--- src/rtl/hazard_ctrl_pkg.sv ---
// Shared definitions for the pipeline hazard controller.
//   state_t  : controller state encoding (RUN / STALL)
//   REG_ZERO : architectural $0, which is hard-wired to zero and never a hazard
//   PERF_W   : width of the optional performance counters
package hazard_ctrl_pkg;

  typedef enum logic {
    RUN   = 1'b0,
    STALL = 1'b1
  } state_t;

  localparam logic [4:0] REG_ZERO = 5'd0;
  localparam int         PERF_W   = 32;

endpackage

--- src/rtl/hazard_cmp.sv ---
// Load-use comparator. Flags when the load currently in EX writes a register
// that the instruction in decode reads.
// Ports:
//   memRead      : EX-stage instruction is a load
//   regWriteAdd  : EX-stage destination register
//   regAdd1      : decode rs
//   regAdd2      : decode rt
//   usesRt       : decode instruction actually reads rt
//   hz           : load-use hazard present
module hazard_cmp
  import hazard_ctrl_pkg::*;
(
  input  logic       memRead,
  input  logic [4:0] regWriteAdd,
  input  logic [4:0] regAdd1,
  input  logic [4:0] regAdd2,
  input  logic       usesRt,
  output logic       hz
);

  // Writes to $0 are discarded by the register file, so they cannot feed a
  // stale value to the consumer.
  assign hz = memRead && (regWriteAdd != REG_ZERO) &&
              ((regWriteAdd == regAdd1) || (usesRt && (regWriteAdd == regAdd2)));

endmodule

--- src/rtl/hazard_ctrl.sv ---
// Hazard detection and stall/flush controller for the 5-stage MIPS pipeline.
// State updates on the falling clock edge, like the pipeline registers.
// Optional macro HAZARD_PERF_CNT_EN adds saturating performance counters.
// Ports:
//   clk, rst          : pipeline clock; asynchronous active-low reset
//   ID_RegAdd1/2      : rs / rt of the instruction in decode
//   ID_UsesRt         : decode instruction reads rt
//   EX_MemRead        : ID/EX MemRead
//   EX_RegWriteAdd    : destination register of the instruction in EX
//   MEM_BranchTaken   : branch resolved taken in MEM (one-cycle pulse)
//   PC_Write          : PC update enable
//   IF_ID_Write       : IF/ID update enable
//   IF_ID_Flush       : zero the IF/ID instruction
//   ID_EX_Mux         : bubble select into ID/EX (1 zeros control)
//   EX_MEM_Flush      : zero EX/MEM control
//   Stalling          : controller is in the STALL state
//   StallCycles_Out   : (macro) cycles with PC_Write low
//   LoadUse_Out       : (macro) load-use hazard entries
//   Flush_Out         : (macro) taken-branch flushes
module hazard_ctrl
  import hazard_ctrl_pkg::*;
#(
  parameter int LOAD_STALL_CYCLES = 1,
  parameter int CNT_W             = 4
) (
  input  logic       clk,
  input  logic       rst,
  input  logic [4:0] ID_RegAdd1,
  input  logic [4:0] ID_RegAdd2,
  input  logic       ID_UsesRt,
  input  logic       EX_MemRead,
  input  logic [4:0] EX_RegWriteAdd,
  input  logic       MEM_BranchTaken,
  output logic       PC_Write,
  output logic       IF_ID_Write,
  output logic       IF_ID_Flush,
  output logic       ID_EX_Mux,
  output logic       EX_MEM_Flush,
  output logic       Stalling
`ifdef HAZARD_PERF_CNT_EN
  ,
  output logic [PERF_W-1:0] StallCycles_Out,
  output logic [PERF_W-1:0] LoadUse_Out,
  output logic [PERF_W-1:0] Flush_Out
`endif
);

  // The first bubble is issued from RUN, so STALL covers the remaining ones.
  localparam logic [CNT_W-1:0] STALL_LOAD = CNT_W'(LOAD_STALL_CYCLES - 1);

  state_t           state, stateNext;
  logic [CNT_W-1:0] cnt, cntNext;
  logic             hz;

  hazard_cmp uCmp (
    .memRead     (EX_MemRead),
    .regWriteAdd (EX_RegWriteAdd),
    .regAdd1     (ID_RegAdd1),
    .regAdd2     (ID_RegAdd2),
    .usesRt      (ID_UsesRt),
    .hz          (hz)
  );

  always_ff @(negedge clk or negedge rst) begin
    if (!rst) begin
      state <= RUN;
      cnt   <= '0;
    end else begin
      state <= stateNext;
      cnt   <= cntNext;
    end
  end

  always_comb begin
    stateNext    = state;
    cntNext      = cnt;
    PC_Write     = 1'b1;
    IF_ID_Write  = 1'b1;
    IF_ID_Flush  = 1'b0;
    ID_EX_Mux    = 1'b0;
    EX_MEM_Flush = 1'b0;
    Stalling     = 1'b0;
    // While reset is held, outputs stay at their reset values even if the
    // decode inputs still show a hazard.
    if (rst) begin
      Stalling = (state == STALL);
      if (MEM_BranchTaken) begin
        // Taken branch wins: squash the younger instructions and let the PC
        // load the target, abandoning any stall in progress.
        IF_ID_Flush  = 1'b1;
        ID_EX_Mux    = 1'b1;
        EX_MEM_Flush = 1'b1;
        stateNext    = RUN;
        cntNext      = '0;
      end else if (state == STALL) begin
        PC_Write    = 1'b0;
        IF_ID_Write = 1'b0;
        ID_EX_Mux   = 1'b1;
        cntNext     = cnt - CNT_W'(1);
        if (cnt == CNT_W'(1)) begin
          stateNext = RUN;
        end
      end else if (hz) begin
        PC_Write    = 1'b0;
        IF_ID_Write = 1'b0;
        ID_EX_Mux   = 1'b1;
        if (LOAD_STALL_CYCLES > 1) begin
          stateNext = STALL;
          cntNext   = STALL_LOAD;
        end
      end
    end
  end

`ifdef HAZARD_PERF_CNT_EN
  function automatic logic [PERF_W-1:0] satInc(input logic [PERF_W-1:0] v);
    return (v == '1) ? v : v + PERF_W'(1);
  endfunction

  always_ff @(negedge clk or negedge rst) begin
    if (!rst) begin
      StallCycles_Out <= '0;
      LoadUse_Out     <= '0;
      Flush_Out       <= '0;
    end else begin
      if (!PC_Write) begin
        StallCycles_Out <= satInc(StallCycles_Out);
      end
      if ((state == RUN) && hz && !MEM_BranchTaken) begin
        LoadUse_Out <= satInc(LoadUse_Out);
      end
      if (MEM_BranchTaken) begin
        Flush_Out <= satInc(Flush_Out);
      end
    end
  end
`endif

endmodule

--- config.mk ---
export PLATFORM = ihp-sg13g2
export DESIGN_NAME = hazard_ctrl
export DESIGN_NICKNAME = d
export VERILOG_FILES = /design/src/rtl/hazard_ctrl_pkg.sv /design/src/rtl/hazard_cmp.sv /design/src/rtl/hazard_ctrl.sv
export SDC_FILE = /design/constraint.sdc
export NUM_CORES = 1
export LEC_CHECK = 0
export ABC_AREA = 1
export BUFFER_PORTS_ARGS = -buffer_cell sg13g2_buf_4
export CORE_AREA = 18 18 81 84
export CTS_CLUSTER_DIAMETER = 120
export CTS_CLUSTER_SIZE = 6
export DETAILED_ROUTE_END_ITERATION = 6
export DIE_AREA = 0 0 99 102
export SLEW_MARGIN = 40
export SYNTH_ARGS = -nofsm -noshare
export SYNTH_HDL_FRONTEND = slang
export SYNTH_HIERARCHICAL = 1
export SYNTH_SLANG_ARGS = --single-unit
export TNS_END_PERCENT = 1
--- constraint.sdc ---
create_clock -name clk -period 0.8 [get_ports clk]
set_input_delay 0.04 -clock clk [delete_from_list [all_inputs] [get_ports clk]]
set_output_delay 0.04 -clock clk [all_outputs]
set_load 0.01 [all_outputs]
# After elaboration in Yosys (flattened, before gate mapping)
# Index checks and enable logic that the tools add are counted.
dict set report totals {
  regBits 5
  out_inout_bits 6
  word_cells 29
}
dict set report op_classes {
  n_addsub 1
  n_eq_ne 3
  n_mux 16
  reduce_logical 7
}
# op n
set op_table {}
lappend op_table {{$mux W1} 14}
lappend op_table {{$eq A5 B5 Y1} 2}
lappend op_table {{$mux W4} 2}
lappend op_table {{$reduce_bool A5 Y1} 1}
lappend op_table {{$eq A4 B1 Y1 const B} 1}
lappend op_table {{$sub A4 B1 Y4 const B} 1}
lappend op_table {{$logic_and A1 B1 Y1} 3}
lappend op_table {{$reduce_and A2 Y1} 1}
lappend op_table {{$reduce_bool A2 Y1} 1}
lappend op_table {{$logic_or A1 B1 Y1} 1}

# Depth between registers and ports, before layout
# Gate-level depths: netlist of the first run.
dict set report depth {
  depth_word 8
  depth_mapped 9
  ltp_nobuf 8
}

# By module
# The synthesis of the first run kept the hierarchy.
# module n_inst cells_each area_each_um2 seq_area_each_um2
set by_module_without_submodules {}
lappend by_module_without_submodules {hazard_ctrl 1 39 526.1 244.9}
lappend by_module_without_submodules {hazard_cmp 1 34 313.9 0.0}

==> impl_results.md, run 1 <==
* Final Max Tran Viols at 0
* Tapcells at 0
* Clock transition at path regs at 0.02 ns
* WL final at 2.217 mm
* Distinct cells, synth at 20
* VDD IR max at 0.001568 V
* Num rows at 17
* Worst slew pin tran at 0.1226 ns
* Max-Cap Viols at 0
* Final Non-Filler Cells at 116
* Num CTS Buffers at 3
* Slowest-stage cell, CP: dfrbpq_2
* Overflow after GRT at 0
* GPL Wtd Cong at 0.5426
* Routing usage on Metal3 at 5.128%
* Die Span X at 99 µm
* Avg WL per Cell at 19.11 µm
* Core area at 0.004010 mm²
* Max clock buf depth at 2
* Metal3 routed WL at 938 µm
* Initial Util at 20.95%
* Unrepaired setup endpoints after global routing: true
* Pwr Density at 666.1 mW/mm²
* Syn_nets at 93
* Max-fanout violation count at 0
* Vias at 527
* Area growth syn-to-layout at 61.34%
* Startpoint types: register
* Largest net degree at the start of global routing at 7
* Vias per inst at 4.543
* Cts hold-fix bufs at 0
* Wl on Metal2 at 1.267 mm
* Net count, final at 137
* Global Route Usage Sum at 3.536%
* DRC at 0
* Crit path max fanout at 3
* DIE HEIGHT at 102 µm
* Clk Latency, worst-skew pair at 0.18 ns
* Worst path bufs/invs at 1
* Placed insts at 107
* Pre-CTS setup slack at -0.2012 ns
* Iter 0 DRT Violations at 35
* Root Driver: buf_2
* Critical path type: reg -> out
* Avg Cell Area, Syn at 11.51 µm²
* Req. time, crit path at 0.76 ns
* Syn Inst Count at 73
* YS warnings at 4
* Post-Syn Area at 840.1 µm²
* Worst path arrival time at 1.10 ns
* Num Clock Sinks at 5
* Grt Metal2 use at 9.450%
* Metal4 Use GR at 0%
* Most frequent cells in the layout: buf_4, inv_1, nand2_1
* Status: finished with violations
* Synth Register Bits at 5
* Leak at 171.0 nW
* Final Skew at 0.009324 ns
* First-pass GRT wire length at 3.657 mm
* Layout cell share with drive strength beyond 1 at 36.21%
* CP cell instances: o21ai_1 > or2_1 > buf_4
* Leading cell type in the layout, fill and taps excluded: buf_4
* CTS H-tree lvls at 1
* Antenna Cells at 0
* Final setup fails at 6
* IO buf count at 25
* Rel. slew slack at 95.11%
* Footprint of the multi-input gates at 518.9 µm²
* Metal4 WL at 11 µm
* Reg area at 246.8 µm²
* Hold Crit Class: reg -> reg
* Final Power at 0.9028 mW
* Number of global-route vias before repair at 598
* Worst hold margin at 0.2864 ns
* Fin. Hold Viols at 0
* Worst Setup End Kind: output port
* Failing checks: setup timing
* Total Die Area at 0.01010 mm²
* Pre-antenna DRT Iters at 2
* CP peak stage delay at 0.19 ns
* Seq/Total Area, Yosys at 29.16%
* PnR worst setup slack at -0.3350 ns
* IO Count at 26
* Most used routing layer: Metal2
* CTS tree: built
* DP Wirelength at 1.933 mm
* Initial antenna violation count at 0
* Filler Cell Count at 292
* Delay-heaviest family, CP: flip-flops
* Final ANT Viol Nets at 0
## state kept, by name, summed over array words and instances, names as in the netlist
name   flops
state      1
cnt        4
## worst min-delay path, cell delays in order, from the launching register on
cell	delay, ns
dfrbpq_2	0.19
inv_1	0.03
nor3_1	0.03
## logic make-up (layout without fill, tap and decap cells)
| kind of cell | after synthesis | in the layout | synth area share, % |
|---|---|---|---|
| simple gates | 42 | 42 | 43.20 |
| buf+inv | 14 | 57 | 9.936 |
| xor+xnor | 6 | 6 | 10.37 |
| flops | 5 | 5 | 29.16 |
| compound gates | 6 | 6 | 7.339 |
## synthesized netlist by cell type (all sizes together)
cell | n | share of area, %
a21oi | 2 | 2.8
a22oi | 1 | 1.3
buf | 2 | 1.7
dfrbpq | 5 | 29
inv | 12 | 8.2
nand2 | 20 | 19
nand2b | 3 | 3.2
nand3 | 7 | 7.6
nor2 | 6 | 5.2
nor2b | 2 | 2.6
nor3 | 3 | 4.1
o21ai | 3 | 3.2
or2 | 1 | 1.1
xnor2 | 3 | 5.2
xor2 | 3 | 5.2
## per-stage QoR
stage | setup TNS (ns) | util (%) | area (µm²)
3_3_place_gp | -1.344 | 32.04 | 1285
2_1_floorplan | -0.3437 | - | 841.9
6_report | -1.320 | 33.80 | 1355
5_1_grt | -1.630 | 33.80 | 1355
3_5_place_dp | -1.466 | 32.04 | 1285
4_1_cts | -1.323 | 33.44 | 1341
## final timing paths
check                       from     endpoint  slack, ns  cells after the start
min in group asynchronous    rst       cnt[2]       0.52                      2
hold reg to reg            state        state       0.29                      2
setup / recovery           state  IF_ID_Write      -0.34                      3
hold / removal             state        state       0.29                      2
setup reg to reg           state       cnt[3]       0.13                      6
max in group asynchronous    rst       cnt[1]       0.16                      2
## cell type report
cell class	instances	area share, %
Clock buffer	3	2.008
Clock inverter	6	2.410
Inverter	11	4.685
Multi-Input combinational cell	54	38.29
Sequential cell	5	18.21
Timing Repair Buffer	37	34.40
## repair_timing
| action | 4_1_cts | 5_1_grt |
|---|---|---|
| resized for setup | 1 | 2 |
| setup buffers | 0 | 1 |
| pin swaps | 4 | 2 |
| setup endpoints to repair | 6 | 7 |
## power breakdown
| group | internal (mW) | switching, mW |
|---|---|---|
| registers | 0.422 | 0.0345 |
| logic | 0.139 | 0.117 |
| clock network | 0.0968 | 0.0937 |
## routing by layer
| layer | vias up | share of wire, % |
|---|---|---|
| Metal5 | - | 0 |
| Metal4 | 0 | 0.50 |
| Metal3 | 2 | 42 |
| Metal2 | 213 | 57 |
| Metal1 | 312 | - |
(Power assumes the default switching activity.)
==> run 2, diff against run 1 <==
==> constraint.sdc (replaced) <==
create_clock -name clk -period 1.1 [get_ports clk]
set_input_delay 0.055 -clock clk [delete_from_list [all_inputs] [get_ports clk]]
set_output_delay 0.055 -clock clk [all_outputs]
set_load 0.01 [all_outputs]
==> run 2 against run 1 <==
Net effect: the flow still finishes with violations (setup timing); count of clock-buffer cells in the layout is the same; via count down 4.7%; clock skew fell by 0.0031 ns; core utilization down 0.86 points; routed wire length decreased by 4.1%; highest routed layer unchanged; cell area shrank 2.5%; largest power group unchanged.
==> impl_results.md, run 2 (synthesis results as in run 1) <==
* Status: finished with violations
* Failing checks: setup timing
* Hold path startpoint: state
* Endpoint, Worst Hold: state
* Initial Util at 20.95% (unchanged)
* Root Driver: buf_2
* Pwr Density at 487.4 mW/mm² (-27%)
* Pre-CTS setup slack at -0.06003 ns (+0.1412 ns)
* Layout cell share with drive strength beyond 1 at 35.09% (-1.1 points)
* Number of global-route vias before repair at 558 (-6.7%)
* Critical path type: reg -> out
* Max clock buf depth at 2 (unchanged)
* DP Wirelength at 1.895 mm (-2.0%)
* Leak at 174.5 nW (+2.1%)
* VDD IR max at 0.002008 V (+28%)
* Clk Latency, worst-skew pair at 0.18 ns (about the same)
* Crit path max fanout at 3 (unchanged)
* IO buf count at 25 (unchanged)
* Final Max Tran Viols at 0 (unchanged)
* Clock transition at path regs at 0.02 ns (about the same)
* Finished Core Util at 32.94% (-0.86 points)
* Reg2Reg Depth at 6 (unchanged)
* Worst slew pin tran at 0.1645 ns (+0.04198 ns)
* Avg WL per Cell at 18.64 µm (-2.5%)
* Vias per inst at 4.404 (-3.1%)
* Fin. Hold Viols at 0 (unchanged)
* Most frequent cells in the layout: buf_4, inv_1, nand2_1
* Die Span X at 99 µm (unchanged)
* Max-Cap Viols at 0 (unchanged)
* Antenna Cells at 0 (unchanged)
* Startpoint types: register
* R2R Setup Slk at 0.46 ns (+0.33 ns)
* Num Clock Sinks at 5 (unchanged)
* Num rows at 17 (unchanged)
* Final setup fails at 4 (-2)
* Setup TNS at -0.7435 ns (+0.5765 ns)
* Hold Crit Class: reg -> reg
* WL final at 2.125 mm (-4.1%)
* Overflow after GRT at 0 (unchanged)
* Unrepaired setup endpoints after global routing: true
* Max-fanout violation count at 0 (unchanged)
* Leading cell type in the layout, fill and taps excluded: buf_4
* Final Power at 0.6438 mW (-29%)
* Iter 0 DRT Violations at 18 (-49%)
* Final Skew at 0.006185 ns (-0.003139 ns)
* CTS H-tree lvls at 1 (unchanged)
* Biggest regs: cnt: 4 flops, state: 1 flops
* Initial antenna violation count at 0 (unchanged)
* Vias at 502 (-4.7%)
* CTS tree: built
* Net count, final at 135 (-1.5%)
* Min-Delay Path Depth at 2 (unchanged)
* R2R Path End: cnt[3]
* Most flop-heavy register: cnt
* Area growth syn-to-layout at 57.24%
* FF-to-FF Start: state
* Final ANT Viol Nets at 0 (unchanged)
* Max FFs per register at 4 (unchanged)
* Filler Cell Count at 279 (-4.5%)
* Num CTS Buffers at 3 (unchanged)
* Worst Setup End Kind: output port
* Req. time, crit path at 1.04 ns (+0.28 ns)
* Rel. slew slack at 93.44% (-1.7 points)
* IO Count at 26 (unchanged)
* Worst path arrival time at 1.24 ns (+0.14 ns)
* Pre-antenna DRT Iters at 4 (+2)
* GPL Wtd Cong at 0.5505 (+1.5%)
* DRC at 0 (unchanged)
* Largest net degree at the start of global routing at 7 (unchanged)
* Tapcells at 0 (unchanged)
* DIE HEIGHT at 102 µm (unchanged)
* Global Route Usage Sum at 3.264% (-0.27 points)
* Total Die Area at 0.01010 mm² (unchanged)
* Core area at 0.004010 mm² (unchanged)
* PnR worst setup slack at -0.1961 ns (+0.1389 ns)
* First-pass GRT wire length at 3.564 mm (-2.5%)
[run 2: cell count changes in the layout (fill, tap and decap cells not counted)]
| cell | before | now |
|---|---|---|
| buf_8 | 1 | 0 |
| nand2_1 | 13 | 14 |
| nand2_2 | 7 | 6 |
| buf_1 | 11 | 10 |
[run 2: how the worst max path moves through the flow]
stage / from / endpoint / slack, ns / cells after the start
after floorplan: state / PC_Write / 0.02 / 3
after global placement: rst / cnt[3] / -0.02 / 7
after detailed placement: rst / cnt[3] / -0.06 / 7
after CTS: state / PC_Write / -0.21 / 3
after global routing: state / PC_Write / -0.26 / 3
final: state / PC_Write / -0.20 / 3
[run 2: repair_timing]
item	in CTS	in global routing
setup buffers	0	1
hold buffers	0	0
setup endpoints to repair	4	4
pin swaps	2	2
resized for setup	1	1
[run 2: critical path, cell delays in order (launching register included)]
cell and delay, ns:
dfrbpq_2 0.19, o21ai_1 0.11, or2_1 0.12, buf_4 0.10
[run 2: area by class of cell]
class	count	area [µm²]	area share, %
clock inverter	6	32.66	2.473
inverter	11	63.50	4.808
timing repair buffer	35	435.5	32.97
multi-input combinational	54	515.3	39.01
sequential	5	246.8	18.68
clock buffer	3	27.22	2.060
[run 2: power by group]
part	internal [mW]	switching, mW	total (mW)
Clock	0.0704	0.0670	0.138
Combinational	0.0969	0.0785	0.175
Sequential	0.307	0.0239	0.331
[run 2: stage by stage]
stage	area, µm²	hold slack, ns	cells
after floorplan	840.1	0.1907	73
after global placement	1254	0.2927	105
after detailed placement	1254	0.2908	105
after CTS	1310	0.2902	113
after global routing	1321	0.3021	114
final	1321	0.2885	114
[run 2: layer usage]
metal | vias up | track usage (%) | wire length (µm)
Metal1 | 312 | - | -
Metal3 | 4 | 5.388 | 938
Metal2 | 186 | 7.898 | 1163
Metal4 | 0 | 0 | 23
Metal5 | - | 0 | 0
